==> config.mk <==
export PLATFORM = asap7
export DESIGN_NAME = seven_seg_scanner_flat
export DESIGN_NICKNAME = d
export VERILOG_FILES = /design/src/rtl/seven_seg_pkg.sv /design/src/rtl/seven_seg_scanner_if.sv /design/src/rtl/seven_seg_scanner_bcd_to_seg.sv /design/src/rtl/seven_seg_scanner.sv /design/src/flat_wrapper.sv
export SDC_FILE = /design/constraint.sdc
export NUM_CORES = 1
export LEC_CHECK = 0
export BUFFER_PORTS_ARGS = -buffer_cell BUFx4_ASAP7_75t_R
export CORE_MARGIN = 1.5
export CORE_UTILIZATION = 40
export CORNER = BC
export CTS_BUF_LIST = BUFx8_ASAP7_75t_R
export DETAILED_ROUTE_END_ITERATION = 16
export GPL_TIMING_DRIVEN = 0
export REMOVE_ABC_BUFFERS = 1
export SLEW_MARGIN = 15
export SYNTH_ARGS = -nofsm -noshare
export SYNTH_HDL_FRONTEND = slang
export SYNTH_SLANG_ARGS = --single-unit
==> constraint.sdc <==
# times in ps, capacitances in fF
create_clock -name clk -period 470 [get_ports clk]
set_clock_uncertainty 5 [all_clocks]
set_input_delay 94 -clock clk [delete_from_list [all_inputs] [get_ports clk]]
set_output_delay 94 -clock clk [all_outputs]
set_load 0.5 [all_outputs]
==> src/rtl/seven_seg_pkg.sv <==
// Shared constants for the seven-segment display path: digit count,
// active-low glyph patterns (seg[6:0] = g,f,e,d,c,b,a) and the anode-off word.
package seven_seg_pkg;

  localparam int NUM_DIGITS = 5;
  localparam int IDX_W      = 3;

  localparam logic [6:0] SEG_0    = 7'h40;
  localparam logic [6:0] SEG_1    = 7'h79;
  localparam logic [6:0] SEG_2    = 7'h24;
  localparam logic [6:0] SEG_3    = 7'h30;
  localparam logic [6:0] SEG_4    = 7'h19;
  localparam logic [6:0] SEG_5    = 7'h12;
  localparam logic [6:0] SEG_6    = 7'h02;
  localparam logic [6:0] SEG_7    = 7'h78;
  localparam logic [6:0] SEG_8    = 7'h00;
  localparam logic [6:0] SEG_9    = 7'h10;
  localparam logic [6:0] SEG_DASH = 7'h3F;
  localparam logic [6:0] SEG_OFF  = 7'h7F;

  localparam logic [7:0] AN_OFF   = 8'hFF;

endpackage

==> src/rtl/seven_seg_scanner_if.sv <==
// Bundle between the BCD converter, the scanner and the board display pins.
// master = the side supplying digits, slave = the scanner driving the display.
interface seven_seg_scanner_if;

  logic       done;
  logic [3:0] bcd0;
  logic [3:0] bcd1;
  logic [3:0] bcd2;
  logic [3:0] bcd3;
  logic [3:0] bcd4;
  logic       blank_lz;
  logic [7:0] an;
  logic [6:0] seg;
  logic       dp;

  modport master (
    output done, bcd0, bcd1, bcd2, bcd3, bcd4, blank_lz,
    input  an, seg, dp
  );

  modport slave (
    input  done, bcd0, bcd1, bcd2, bcd3, bcd4, blank_lz,
    output an, seg, dp
  );

endinterface

==> src/rtl/seven_seg_scanner_bcd_to_seg.sv <==
// Combinational BCD to active-low seven-segment decoder; codes 10..15
// render as a dash so corrupt digits are visible rather than misleading.
module bcd_to_seg
  import seven_seg_pkg::*;
(
  input  logic [3:0] i_bcd,
  output logic [6:0] o_seg
);

  always_comb begin
    o_seg = SEG_DASH;
    case (i_bcd)
      4'd0:    o_seg = SEG_0;
      4'd1:    o_seg = SEG_1;
      4'd2:    o_seg = SEG_2;
      4'd3:    o_seg = SEG_3;
      4'd4:    o_seg = SEG_4;
      4'd5:    o_seg = SEG_5;
      4'd6:    o_seg = SEG_6;
      4'd7:    o_seg = SEG_7;
      4'd8:    o_seg = SEG_8;
      4'd9:    o_seg = SEG_9;
      default: o_seg = SEG_DASH;
    endcase
  end

endmodule

==> src/rtl/seven_seg_scanner.sv <==
// Captures five BCD digits on done and scans them across a common-anode
// display with a per-slot ghosting blank and optional leading-zero blanking.
module seven_seg_scanner
  import seven_seg_pkg::*;
#(
  parameter int REFRESH_DIV  = 100000,
  parameter int BLANK_CYCLES = 1000
) (
  input  logic                clk,
  input  logic                reset,
  seven_seg_scanner_if.slave  bus
);

  localparam int               CNT_W     = (REFRESH_DIV > 2) ? $clog2(REFRESH_DIV) : 1;
  localparam logic [CNT_W-1:0] CNT_LAST  = CNT_W'(REFRESH_DIV - 1);
  localparam logic [CNT_W-1:0] BLANK_END = CNT_W'(BLANK_CYCLES);
  localparam logic [IDX_W-1:0] IDX_LAST  = IDX_W'(NUM_DIGITS - 1);

  logic [3:0]       r_dig [NUM_DIGITS];
  logic [CNT_W-1:0] r_cnt;
  logic [IDX_W-1:0] r_idx;
  logic [7:0]       r_an_p1;
  logic [6:0]       r_seg_p1;

  logic [NUM_DIGITS-1:0] w_nz_tail;
  logic [3:0]            w_dig;
  logic                  w_tail_nz;
  logic                  w_blank;
  logic [6:0]            w_glyph;

  always_ff @(posedge clk) begin
    if (reset) begin
      for (int i = 0; i < NUM_DIGITS; i++) r_dig[i] <= 4'd0;
    end else if (bus.done) begin
      r_dig[0] <= bus.bcd0;
      r_dig[1] <= bus.bcd1;
      r_dig[2] <= bus.bcd2;
      r_dig[3] <= bus.bcd3;
      r_dig[4] <= bus.bcd4;
    end
  end

  always_ff @(posedge clk) begin
    if (reset) begin
      r_cnt <= '0;
      r_idx <= '0;
    end else if (r_cnt == CNT_LAST) begin
      r_cnt <= '0;
      r_idx <= (r_idx == IDX_LAST) ? '0 : r_idx + 1'b1;
    end else begin
      r_cnt <= r_cnt + 1'b1;
    end
  end

  // w_nz_tail[i] is set when any digit from i up to the top one is non-zero
  always_comb begin
    logic nz;
    nz        = 1'b0;
    w_nz_tail = '0;
    for (int i = NUM_DIGITS - 1; i >= 0; i--) begin
      nz           = nz | (r_dig[i] != 4'd0);
      w_nz_tail[i] = nz;
    end
  end

  always_comb begin
    w_dig     = r_dig[0];
    w_tail_nz = w_nz_tail[0];
    for (int i = 0; i < NUM_DIGITS; i++) begin
      if (r_idx == IDX_W'(i)) begin
        w_dig     = r_dig[i];
        w_tail_nz = w_nz_tail[i];
      end
    end
    w_blank = (r_cnt < BLANK_END)
            | (bus.blank_lz & (r_idx != '0) & ~w_tail_nz);
  end

  bcd_to_seg u_bcd_to_seg (
    .i_bcd (w_dig),
    .o_seg (w_glyph)
  );

  // ---- stage p1: registered display drive ----
  always_ff @(posedge clk) begin
    if (reset || w_blank) begin
      r_an_p1  <= AN_OFF;
      r_seg_p1 <= SEG_OFF;
    end else begin
      r_an_p1  <= ~(8'd1 << r_idx);
      r_seg_p1 <= w_glyph;
    end
  end

  assign bus.an  = r_an_p1;
  assign bus.seg = r_seg_p1;
  assign bus.dp  = 1'b1;

endmodule

==> src/flat_wrapper.sv <==
// flat-port wrapper written by rule: the top's interface ports become plain ports
module seven_seg_scanner_flat import seven_seg_pkg::*;
#(
  parameter int REFRESH_DIV  = 100000,
  parameter int BLANK_CYCLES = 1000
)
  (clk, reset, bus_done, bus_bcd0, bus_bcd1, bus_bcd2, bus_bcd3, bus_bcd4, bus_blank_lz, bus_an, bus_seg, bus_dp);
  seven_seg_scanner_if bus_i ();
  input  logic clk;
  input  logic reset;
  input wire logic [$bits(bus_i.done)-1:0] bus_done;
  input wire logic [$bits(bus_i.bcd0)-1:0] bus_bcd0;
  input wire logic [$bits(bus_i.bcd1)-1:0] bus_bcd1;
  input wire logic [$bits(bus_i.bcd2)-1:0] bus_bcd2;
  input wire logic [$bits(bus_i.bcd3)-1:0] bus_bcd3;
  input wire logic [$bits(bus_i.bcd4)-1:0] bus_bcd4;
  input wire logic [$bits(bus_i.blank_lz)-1:0] bus_blank_lz;
  output wire logic [$bits(bus_i.an)-1:0] bus_an;
  output wire logic [$bits(bus_i.seg)-1:0] bus_seg;
  output wire logic [$bits(bus_i.dp)-1:0] bus_dp;
  assign bus_i.done = bus_done;
  assign bus_i.bcd0 = bus_bcd0;
  assign bus_i.bcd1 = bus_bcd1;
  assign bus_i.bcd2 = bus_bcd2;
  assign bus_i.bcd3 = bus_bcd3;
  assign bus_i.bcd4 = bus_bcd4;
  assign bus_i.blank_lz = bus_blank_lz;
  assign bus_an = bus_i.an;
  assign bus_seg = bus_i.seg;
  assign bus_dp = bus_i.dp;
  seven_seg_scanner #(.REFRESH_DIV(REFRESH_DIV), .BLANK_CYCLES(BLANK_CYCLES)) u_core (.clk(clk), .reset(reset), .bus(bus_i));
endmodule
== Word level (Yosys, flattened, before mapping) ==
Memory sizes are Yosys's and may differ from the RTL's. A register that Yosys moved wholly into a read port is not among the register bits.
Cells that the tools add are included.
Cells by class
  add/sub/neg operators: 2
  $lt $le $gt $ge: 1
  equal/unequal tests: 5
  shift operators: 1
  mux-type cells: 19
  bitwise gates (word level): 14
  reduce and logical (&&, ||, !) cells: 8
Operator list (count)
  4-bit two-way mux: 9
  4-bit nonzero test: 5
  17-bit by 1-bit adder with 17-bit output (second input constant): 1
  17-bit == test (second input constant): 1
  17-bit by 10-bit < comparator with 1-bit output (second input constant): 1
  1-bit bitwise OR: 10
  1-bit two-way mux: 9
  8-bit NOT: 1
  1-bit by 3-bit << shifter with 8-bit output (first input constant): 1
  3-bit by 2-bit == test with 1-bit output (second input constant): 2
  3-bit by 1-bit adder with 3-bit output (second input constant): 1
  3-bit by 1-bit == test with 1-bit output (second input constant): 1
  3-bit == test (second input constant): 1
  3-bit two-way mux: 1
  3-bit nonzero test: 1
  1-bit AND: 2
  2-bit OR reduction: 1
  1-bit logical OR: 1
  1-bit NOT: 1
Word-level totals
  register bits: 28
  RAM bits: 20
  ROM bits: 112
  output and inout port bits: 16
  logic and storage cells: 55
  memories: 2
Memories
  (name not given): words 16, bits a word 7, rd ports 1, clocked after memory_dff 1, write ports 0, line seven_seg_scanner_bcd_to_seg.sv:12  | case (i_bcd)
  u_core.r_dig: words 5, bits a word 4, rd ports 5, clocked after memory_dff 0, write ports 5, line seven_seg_scanner.sv:19  | logic [3:0] r_dig [NUM_DIGITS];

== Longest topological paths before layout ==
Gate-level depths: netlist (run 1).
An unclocked memory read counts as a cell.
  depth in word-level cells: 14
  gate-level depth with buffers: 8
  gate-level depth less buffers: 7

== By module ==
A second synthesis (run 1) with hierarchy kept.
Unflattened totals
  cells, all modules: 283
  area, all modules: 37.544 sq um
By module, submodules not included
  seven_seg_scanner: instances 1, cells an instance 257, area each 35.050 sq um, seq. area each 16.038 sq um
  bcd_to_seg: instances 1, cells an instance 26, area each 2.493 sq um, seq. area each 0.000 sq um

== Worst setup path after synthesis (run 1) ==
No wires, ideal clock.
  kind: register -> register
  from: register u_core.r_cnt[3]
  to: register u_core.r_cnt[15]
  library setup time: 15.0 ps
  arrival: 253.1 ps
  data required time: 450.0 ps
  path slack: 196.9 ps
  cell stages (with the launch flop): 9
  buffers on the path: 1
  period minus slack after synthesis: 273.1 ps
  cell sequence: DFFHQNx1 -> OR5x1 -> BUFx3 -> OR3x2 -> OR3x2 -> OR3x2 -> OR3x2 -> XOR2x2 -> AND2x2
Between the ends
  cells in the longest elaborated chain, start to end: 2
RTL lines
  from (decl): line seven_seg_scanner.sv:20  | logic [CNT_W-1:0] r_cnt;
  from (signal assigned): line seven_seg_scanner.sv:51  | r_cnt <= r_cnt + 1'b1;
  parallel branches: the longest is 2 deep, another holds 17-bit by 1-bit adder with 17-bit output
Parallel ways; which one is timed is not known.
A chain may end at the register's enable or synchronous reset.

== Final worst setup path (run 1) ==
  from: register u_core.r_idx[0]
  to: register u_core.r_seg_p1[3], in the netlist u_core.bus.seg[3]
Between the ends
  cells in the longest elaborated chain, start to end: 9
RTL lines
  from (decl): line seven_seg_scanner.sv:21  | logic [IDX_W-1:0] r_idx;
  from (signal assigned): line seven_seg_scanner.sv:49  | r_idx <= (r_idx == IDX_LAST) ? '0 : r_idx + 1'b1;
  3-bit by 1-bit == test with 1-bit output: line seven_seg_scanner.sv:70  | if (r_idx == IDX_W'(i)) begin
  1-bit two-way mux (4 in series): line seven_seg_scanner.sv:70
  1-bit NOT: line seven_seg_scanner.sv:76  | | (bus.blank_lz & (r_idx != '0) & ~w_tail_nz);
  1-bit AND: line seven_seg_scanner.sv:76
  1-bit bitwise OR: line seven_seg_scanner.sv:76
  1-bit logical OR: line seven_seg_scanner.sv:86  | if (reset || w_blank) begin
  to (decl): line seven_seg_scanner.sv:23  | logic [6:0] r_seg_p1;
Parallel ways exist; a longest one is shown, timed or not.

==> results of run 1 <==
critical path, cell delays in order, from the launching register on:
cell and delay [ps]:
DFFHQNx1_ASAP7_75t_R 72, NAND2x1_ASAP7_75t_R 53, NOR2x1_ASAP7_75t_R 38, AOI22x1_ASAP7_75t_R 44, NOR2x1_ASAP7_75t_R 19, AND2x2_ASAP7_75t_R 19, OR5x1_ASAP7_75t_R 32
report_power, final:
part / switching, mW / internal [mW] / total (mW) / leakage, nW
Sequential: 0.00611 / 0.181 / 0.188 / 8.34
Clock: 0.0552 / 0.0587 / 0.114 / 0.946
Combinational: 0.0141 / 0.0224 / 0.0366 / 19.3
Total: 0.0755 / 0.263 / 0.338 / 28.6
cells by family (layout without fill, tap and decap cells):
family,after synthesis,count (layout)
and+or+nand+nor,114,114
AOI/OAI and AO/OA,56,56
other,1,1
xor gates and xnor gates,6,6
DFF,55,55
buffers and inverters,38,69
adders and majority gates,4,4
state kept, by name, indices dropped and copies added, names as in the netlist:
| signal | flops |
|---|---|
| u_core.bus.an | 8 |
| u_core.bus.seg | 7 |
| u_core.r_idx | 3 |
| u_core.r_cnt | 17 |
| u_core.r_dig | 20 |
worst paths after layout:
check	from	end
setup / recovery	u_core.r_idx[0]	u_core.bus.seg[3]
hold / removal	u_core.r_cnt[9]	u_core.r_cnt[9]
setup reg to reg	u_core.r_idx[0]	u_core.bus.seg[3]
hold reg to reg	u_core.r_cnt[9]	u_core.r_cnt[9]
area by class of cell:
| type | count | area, um2 |
|---|---|---|
| clock inverter | 1 | 0.0583 |
| tap | 70 | 2.04 |
| sequential | 55 | 16.0 |
| clock buffer | 6 | 1.05 |
| timing repair buffer | 38 | 3.88 |
| fill | 481 | 47.5 |
| inverter | 24 | 1.05 |
| multi-input combinational | 180 | 18.6 |
| tie | 1 | 0.0437 |
synthesized netlist by cell type:
master	n	share of area
MAJx2_ASAP7_75t_R	4	0.014
TIEHIx1_ASAP7_75t_R	1	0.0012
AO221x1_ASAP7_75t_R	2	0.0079
INVx1_ASAP7_75t_R	24	0.029
OR3x2_ASAP7_75t_R	4	0.011
OAI21x1_ASAP7_75t_R	6	0.019
BUFx3_ASAP7_75t_R	1	0.0024
AO211x2_ASAP7_75t_R	4	0.025
AND2x2_ASAP7_75t_R	15	0.036
OR2x2_ASAP7_75t_R	8	0.019
OR5x1_ASAP7_75t_R	3	0.0095
AND4x1_ASAP7_75t_R	4	0.011
AOI22x1_ASAP7_75t_R	4	0.016
XOR2x2_ASAP7_75t_R	5	0.022
OA21x2_ASAP7_75t_R	2	0.0055
OA22x2_ASAP7_75t_R	1	0.0040
BUFx2_ASAP7_75t_R	13	0.026
NAND2x1_ASAP7_75t_R	35	0.083
OR4x1_ASAP7_75t_R	4	0.011
AO21x1_ASAP7_75t_R	14	0.033
AO22x1_ASAP7_75t_R	1	0.0036
AOI21x1_ASAP7_75t_R	1	0.0032
OA211x2_ASAP7_75t_R	21	0.067
DFFHQNx1_ASAP7_75t_R	55	0.44
OR3x1_ASAP7_75t_R	16	0.038
XNOR2x2_ASAP7_75t_R	1	0.0044
AND5x1_ASAP7_75t_R	3	0.0095
AND3x2_ASAP7_75t_R	1	0.0028
AND3x1_ASAP7_75t_R	14	0.033
NOR2x1_ASAP7_75t_R	6	0.014
OR3x4_ASAP7_75t_R	1	0.0036
stage by stage:
step / util / hold WS, ps / cell area [um2] / power [mW] / worst slack (ps)
final: 0.474 / 43.1 / 42.8 / 0.338 / 184
after global routing: 0.474 / 44.5 / 42.8 / 0.347 / 169
after CTS: 0.474 / 42.8 / 42.8 / 0.341 / 184
after detailed placement: 0.462 / 42.2 / 41.7 / 0.230 / 178
after global placement: 0.462 / 42.5 / 41.7 / 0.230 / 179
after floorplan: - / 40.6 / 35.8 / 0.220 / 196
routing by layer:
| layer | wire [um] | global-route usage | up-vias |
|---|---|---|---|
| M7 | 0 | 0 | - |
| M6 | 0 | 0 | 0 |
| M5 | 20 | 0.0157 | 0 |
| M4 | 40 | 0.0196 | 20 |
| M3 | 254 | 0.0776 | 73 |
| M2 | 274 | 0.114 | 1223 |
| M1 | - | - | 1007 |
==> impl_metrics.tcl, run 1 <==
set metrics [dict create \
    outcome "complete, no violations" \
    worstSetupPathType "register to register" \
    synth.ff_latch_count 55 \
    grt_total_usage 0.0460 \
    power.static_leakage_nw 28.6 \
    remaining_drc_errors 0 \
    dpl.cell_count 368 \
    die_width_um 12.6 \
    synth_compound_area_frac 0.184 \
    max_slew.worst_pin.slew_ps 234 \
    period_needed_ps 286 \
    synthToLayoutAreaGrowth_pct 16.3 \
    hold_violation_count_in_the_final_report 0 \
    synth-xor-area-share 0.0261 \
    grt.overflow.total 0 \
    num_antenna_cells 0 \
    drt-vias-per-instance 6.19 \
    post_cts.repair.setup_buffers 0 \
    postRouteAntennaNets 0 \
    cts_made_buffers 5 \
    core-area_um2 90.3 \
    placementRows 35 \
    syn_inst 274 \
    cts_tree "done" \
    critical_path_arrival_ps 318 \
    holdBufCountCts 0 \
    critical_path.max_fanout 15 \
    port-buffer-count 38 \
    die_height_um 12.6 \
    critical_path_required_ps 502 \
    layout_worst_path_cycle_share 0.609 \
    yosysWarnings 1 \
    synth.lib_cells_used.distinct 31 \
    final_cells 375 \
    dp_hpwl_um 438 \
    maxCapViolCount 0 \
    routabilityCongestion 0.512 \
    floorplan.die_area_um2 159 \
    synth_fa_ha_area_frac 0.0143 \
    layout.cells.most_common_list "55 x DFFHQNx1_ASAP7_75t_R, 38 x BUFx4_ASAP7_75t_R, 35 x NAND2x1_ASAP7_75t_R" \
    grt_setup_unrepaired "no" \
    post_synth_instance_area_um2 36.8 \
    max_slew_margin 0.270 \
    critical_path.endpoint_type "register" \
    power.ir.vdd_worst_mv 2.70 \
    post_cts.resized_instances 0 \
    cts-htree-levels 2 \
    holdCritPathClass "register to register" \
    fin_nets 329 \
    synth-seq-area-share 0.436 \
    drt_first_pass_iters 3 \
    path_clk_slew_ps 15 \
    wl_um 589 \
    finalMaxSlewViolations 0 \
    global_route_wire_length_before_repair_um 993 \
    clock-root-buffer "BUFx8_ASAP7_75t_R" \
    floorplan.initialDensity 0.408 \
    worst_skew_pair.late_latency_ps 38 \
    max_clock_freq_ghz 3.49 \
    layout-drive-gt1-share 0.367 \
    timing.critical_path.from_type "register" \
    totalNegativeSetupSlack_ps 0 \
    first_global_vias 2156 \
    post_drt_wl_per_cell_um 1.57 \
    layout_commonest_cell "DFFHQNx1_ASAP7_75t_R" \
    finalSetupViolCount 0 \
    synth.avg_cell_area_um2 0.134 \
    r2r_setup_slk_ps 184 \
    grt_max_degree 41 \
    clock_sink_count 55 \
    post_synth_and_or_nand_nor_area_fraction 0.282 \
    power.density_nw_per_um2 7900 \
    detail_route.iter0.violations 124 \
    synth_comb_area_leader "simple AND/OR/NAND/NOR gates" \
    ios 40 \
    via_count 2323 \
    min_path_cells 2 \
    r2r.worst_path.cells 6 \
    clock_tree_buffer_depth 2 \
]
Power figures use the tool's default switching activity.
==> run 2, diff against run 1 <==
==> constraint.sdc (replaced) <==
# times in ps, capacitances in fF
create_clock -name clk -period 280 [get_ports clk]
set_clock_uncertainty 5 [all_clocks]
set_input_delay 56 -clock clk [delete_from_list [all_inputs] [get_ports clk]]
set_output_delay 56 -clock clk [all_outputs]
set_load 0.5 [all_outputs]
==> run 2 against run 1 <==
  * Wire length grew 0.51%
  * Clock power grew 68%
  * Die area is the same
  * First-iteration DRC count shrank 10%
==> impl_metrics.tcl, run 2 (same netlist as run 1, synthesis figures left out) <==
set metrics [dict create \
    wl_um 592 \
    detail_route.iter0.violations 111 \
    critical_path.max_fanout 7 \
    registers.top_by_ff_count "u_core.r_dig" \
    rr_startpoint "u_core.r_cnt[1]" \
    layout_worst_path_cycle_share 0.995 \
    p_int_mw 0.441 \
    holdCritPathClass "input pin to register" \
    post-route-util 0.477 \
    grt_total_usage 0.0461 \
    seqPwrFrac 0.554 \
    reg2reg_to "u_core.r_cnt[15]" \
    dp_hpwl_um 438 \
    power.density_nw_per_um2 13200 \
    power.static_leakage_nw 28.9 \
    die_height_um 12.6 \
    worst_skew_pair.late_latency_ps 38 \
    grt.overflow.total 0 \
    first_global_vias 2166 \
    hold_crit_start "reset" \
    post_drt_wl_per_cell_um 1.57 \
    power.clock.fraction 0.337 \
    layout_commonest_cell "DFFHQNx1_ASAP7_75t_R" \
    routabilityCongestion 0.512 \
    critical_path.endpoint_type "register" \
    clock_sink_count 55 \
    largest_register_ffs 20 \
    worstSetupPathType "register to register" \
    placementRows 35 \
    outcome "complete, no violations" \
    dr_wl_m4_um 40 \
    floorplan.die_area_um2 159 \
    ios 40 \
    finalMaxSlewViolations 0 \
    max_clock_freq_ghz 3.59 \
    fin_hold_ws_ps 27.1 \
    dp_worst_setup_slack_ps -11.6 \
    final_cells 377 \
    worstHoldEndpoint "u_core.r_idx[2]" \
    clock_tree_buffer_depth 2 \
    min_path_cells 2 \
    global_route_wire_length_before_repair_um 995 \
    cts_tree "done" \
    layout.cells.most_common_list "54 x DFFHQNx1_ASAP7_75t_R, 38 x BUFx4_ASAP7_75t_R, 34 x NAND2x1_ASAP7_75t_R" \
    max_slew.worst_pin.slew_ps 234 \
    maxCapViolCount 0 \
    power.net_switching_mw 0.127 \
    clock-root-buffer "BUFx8_ASAP7_75t_R" \
    grt_setup_unrepaired "yes" \
    floorplan.initialDensity 0.408 \
    r2r.worst_path.cells 7 \
    r2r_setup_slk_ps 1 \
    postRouteAntennaNets 0 \
    port-buffer-count 38 \
    max_slew_margin 0.269 \
    wl_m3_um 253 \
    timing.critical_path.from_type "register" \
    power_switching_share 0.223 \
    remaining_drc_errors 0 \
    share_comb_of_total_power 0.110 \
    num_antenna_cells 0 \
    fin_nets 331 \
    path_clk_slew_ps 15 \
    routedLengthm2_um 278 \
    finalSetupViolCount 0 \
    layout-drive-gt1-share 0.381 \
    die_width_um 12.6 \
    dpl.cell_count 368 \
    power.ir.vdd_worst_mv 4.52 \
    cts_made_buffers 5 \
    hold_violation_count_in_the_final_report 0 \
    via_count 2319 \
    synthToLayoutAreaGrowth_pct 17.0 \
    period_needed_ps 279 \
    cts-htree-levels 2 \
    drt-vias-per-instance 6.15 \
    critical_path_required_ps 306 \
    fin_ws_ps 1.39 \
    critical_path_arrival_ps 304 \
    core-area_um2 90.3 \
    grt_max_degree 41 \
    drt_first_pass_iters 3 \
    holdBufCountCts 0 \
]
## run 2: area by class of cell
cell class / instances / area (um2)
tap: 70 / 2.04
clock inverter: 1 / 0.0583
timing repair buffer: 40 / 4.05
clock buffer: 6 / 1.05
sequential: 55 / 16.1
fill: 484 / 47.3
inverter: 24 / 1.05
tie: 1 / 0.0437
multi-input combinational: 180 / 18.7
## run 2: how the worst max path moves through the flow
stage          cells past startpoint             from                end
6_report                           7  u_core.r_cnt[1]   u_core.r_cnt[15]
5_1_grt                            7  u_core.r_cnt[1]   u_core.r_cnt[15]
4_1_cts                            7  u_core.r_cnt[3]   u_core.r_cnt[15]
3_5_place_dp                       6  u_core.r_idx[0]  u_core.bus.seg[3]
3_3_place_gp                       6  u_core.r_idx[0]  u_core.bus.seg[3]
2_1_floorplan                      7  u_core.r_cnt[3]   u_core.r_cnt[15]
## run 2: routing by layer
metal,share of wire,global-route usage,vias up
M7,0,0,-
M6,0,0,0
M1,-,-,1011
M2,0.47,0.114,1221
M3,0.43,0.0779,67
M5,0.034,0.0157,0
M4,0.068,0.0196,20
## run 2: worst max-delay path, cell delays in order, from the launching register on
cell,delay [ps]
DFFHQNx1_ASAP7_75t_R,46
OR5x2_ASAP7_75t_R,51
OR3x2_ASAP7_75t_R,34
OR3x2_ASAP7_75t_R,31
OR3x2_ASAP7_75t_R,31
OR3x2_ASAP7_75t_R,31
XOR2x2_ASAP7_75t_R,26
AND2x2_ASAP7_75t_R,14
## run 2: per-stage QoR
stage | total power, mW | instance area, um2 | setup TNS, ps
3_5_place_dp | 0.387 | 41.7 | -25.1
4_1_cts | 0.572 | 43.0 | 0
6_report | 0.568 | 43.1 | 0
5_1_grt | 0.583 | 43.1 | -2.98
3_3_place_gp | 0.387 | 41.7 | -22.3
2_1_floorplan | 0.369 | 35.8 | 0
## run 2: timing repair
action,in CTS,in global routing
hold endpoints to repair,0,0
resized for setup,2,1
pin swaps,0,1
setup buffers,1,1
cloned,0,0
setup endpoints to repair,2,2
## run 2: power groups by stage
stage / Sequential, mW / Combinational [mW] / Clock (mW)
2_1_floorplan: 0.324 / 0.0460 / 0
6_report: 0.315 / 0.0625 / 0.191
5_1_grt: 0.315 / 0.0661 / 0.202
4_1_cts: 0.315 / 0.0629 / 0.194
3_3_place_gp: 0.325 / 0.0616 / 0
3_5_place_dp: 0.325 / 0.0617 / 0
==> run 3, diff against run 2 <==
==> constraint.sdc (replaced) <==
# times in ps, capacitances in fF
create_clock -name clk -period 260 [get_ports clk]
set_clock_uncertainty 5 [all_clocks]
set_input_delay 52 -clock clk [delete_from_list [all_inputs] [get_ports clk]]
set_output_delay 52 -clock clk [all_outputs]
set_load 0.5 [all_outputs]
==> run 3 against run 2 <==
  * First-iteration DRC count up 14%
  * Critical path type unchanged
  * Largest cell class unchanged
  * Largest power group unchanged
  * Critical path depth unchanged
  * Final cell count up 2.1%
==> impl_metrics.tcl, run 3 (same netlist as run 1, synthesis figures left out) <==
set metrics [dict create \
    remaining_drc_errors 0 \
    num-fill-cells 490 \
    dr_wl_m4_um 41 \
    postRouteAntennaNets 0 \
    layout-drive-gt1-share 0.403 \
    worstSetupPathType "register to register" \
    r2r.worst_path.cells 7 \
    routedLengthm2_um 280 \
    cts-htree-levels 2 \
    max_slew_margin 0.270 \
    cpLargestDelayFamily "simple AND/OR/NAND/NOR gates" \
    wl_um 608 \
    path_clk_slew_ps 15 \
    totalNegativeSetupSlack_ps 0 \
    crit_cells 7 \
    via_count 2396 \
    power.ir.vdd_worst_mv 4.88 \
    grt.overflow.total 0 \
    max_clock_freq_ghz 3.92 \
    dp_hpwl_um 438 \
    timing.critical_path.slowest_stage_cell "DFFHQNx1_ASAP7_75t_R" \
    registers.top_by_ff_count "u_core.r_dig" \
    finalMaxSlewViolations 0 \
    clock_sink_count 55 \
    detail_route.iter0.violations 127 \
    drt_first_pass_iters 3 \
    layout_worst_path_cycle_share 0.981 \
    outcome "complete, no violations" \
    period_needed_ps 255 \
    grt_total_usage 0.0469 \
    dpl.cell_count 368 \
    layout.cells.most_common_list "53 x DFFHQNx1_ASAP7_75t_R, 38 x BUFx4_ASAP7_75t_R, 34 x NAND2x1_ASAP7_75t_R" \
    synthToLayoutAreaGrowth_pct 19.0 \
    num_antenna_cells 0 \
    dr.max_layer_used "M5" \
    finalSetupViolCount 0 \
    cts_tree "done" \
    drt-vias-per-instance 6.22 \
    first_global_vias 2195 \
    grt_setup_unrepaired "no" \
    port-buffer-count 38 \
    grt_max_degree 41 \
    timing.critical_path.from_type "register" \
    critical_path_required_ps 286 \
    critical_path.most_common_cell "OR3x2_ASAP7_75t_R" \
    critical_path.max_fanout 4 \
    floorplan.initialDensity 0.408 \
    timing.critical_path.slowest_cell_delay_ps 44 \
    critical_path_arrival_ps 281 \
    post-route-util 0.485 \
    core-area_um2 90.3 \
    final_cells 385 \
    ios 40 \
    global_route_wire_length_before_repair_mm 1.02 \
    routabilityCongestion 0.512 \
    final-seq-area_um2 16.1 \
    critical_path.endpoint_type "register" \
    power.static_leakage_nw 29.8 \
    clock_tree_buffer_depth 2 \
    layout_commonest_cell "DFFHQNx1_ASAP7_75t_R" \
    die_height_um 12.6 \
    post_drt_wl_per_cell_um 1.58 \
    multi_input_area_um2 18.7 \
    hold_violation_count_in_the_final_report 0 \
    largest_register_ffs 20 \
    die_width_um 12.6 \
    wl_m3_um 266 \
    worstPathBufferInverterCount 0 \
    holdCritPathClass "input pin to register" \
    min_path_cells 2 \
    holdBufCountCts 0 \
    maxCapViolCount 0 \
    clock-root-buffer "BUFx8_ASAP7_75t_R" \
    floorplan.die_area_um2 159 \
    crit_path_cell_trace "OR5x2 -> OR3x2 -> OR3x2 -> OR3x2 -> OR3x2 -> XOR2x2 -> AND2x2" \
    worst_skew_pair.late_latency_ps 38 \
    placementRows 35 \
    fin_nets 339 \
    cts_made_buffers 5 \
    power.density_nw_per_um2 14100 \
    max_slew.worst_pin.slew_ps 234 \
]
[run 3: cell count changes in the layout (fill, tap and decap cells not counted), sizes merged]
cell  delta
BUF      +8
[run 3: worst reg2reg max path, stage by stage (launching register included)]
cell and delay, ps:
DFFHQNx1_ASAP7_75t_R 44, OR5x2_ASAP7_75t_R 39, OR3x2_ASAP7_75t_R 29, OR3x2_ASAP7_75t_R 30
OR3x2_ASAP7_75t_R 31, OR3x2_ASAP7_75t_R 31, XOR2x2_ASAP7_75t_R 26, AND2x2_ASAP7_75t_R 14
[run 3: cell type report]
type / instances / share of cell area
tap: 70 / 0.0466
inverter: 24 / 0.0243
clock buffer: 6 / 0.0240
tie: 1 / 0.000999
multi-input combinational: 180 / 0.427
clock inverter: 1 / 0.00133
sequential: 55 / 0.367
timing repair buffer: 48 / 0.109
[run 3: path summary, 6_finish.rpt]
check | startpoint | end | slack (ps)
max reg2reg | u_core.r_cnt[4] | u_core.r_cnt[15] | 5
min reg2reg | u_core.r_cnt[9] | u_core.r_cnt[9] | 43
min | reset | u_core.r_idx[2] | 23
max | u_core.r_cnt[4] | u_core.r_cnt[15] | 5
[run 3: power by group]
group          leakage, nW  switching [mW]  total (mW)  internal (mW)
clock                0.946           0.100       0.207          0.106
combinational         20.5          0.0278      0.0720         0.0442
sequential            8.43         0.00989       0.338          0.328
[run 3: what timing repair did]
item,4_1_cts,5_1_grt
endpoints found under the setup margin,17,5
pin swaps,1,2
endpoints found under the hold margin,0,0
setup buffers,5,5
gates resized for setup,4,1
[run 3: per-layer routing]
metal | vias to the layer above | global-route usage
M7 | - | 0
M2 | 1269 | 0.116
M5 | 0 | 0.0157
M1 | 1027 | -
M6 | 0 | 0
M3 | 76 | 0.0800
M4 | 24 | 0.0196
[run 3: stage by stage]
step	setup WS, ps	power, mW	hold slack, ps	area [um2]
finish	4.91	0.616	22.7	43.8
global route	0.437	0.632	22.5	43.8
CTS	0.160	0.618	22.5	43.3
detailed placement	-31.6	0.416	42.2	41.7
global placement	-31.3	0.416	42.5	41.7
floorplan	-14.0	0.398	40.6	35.8
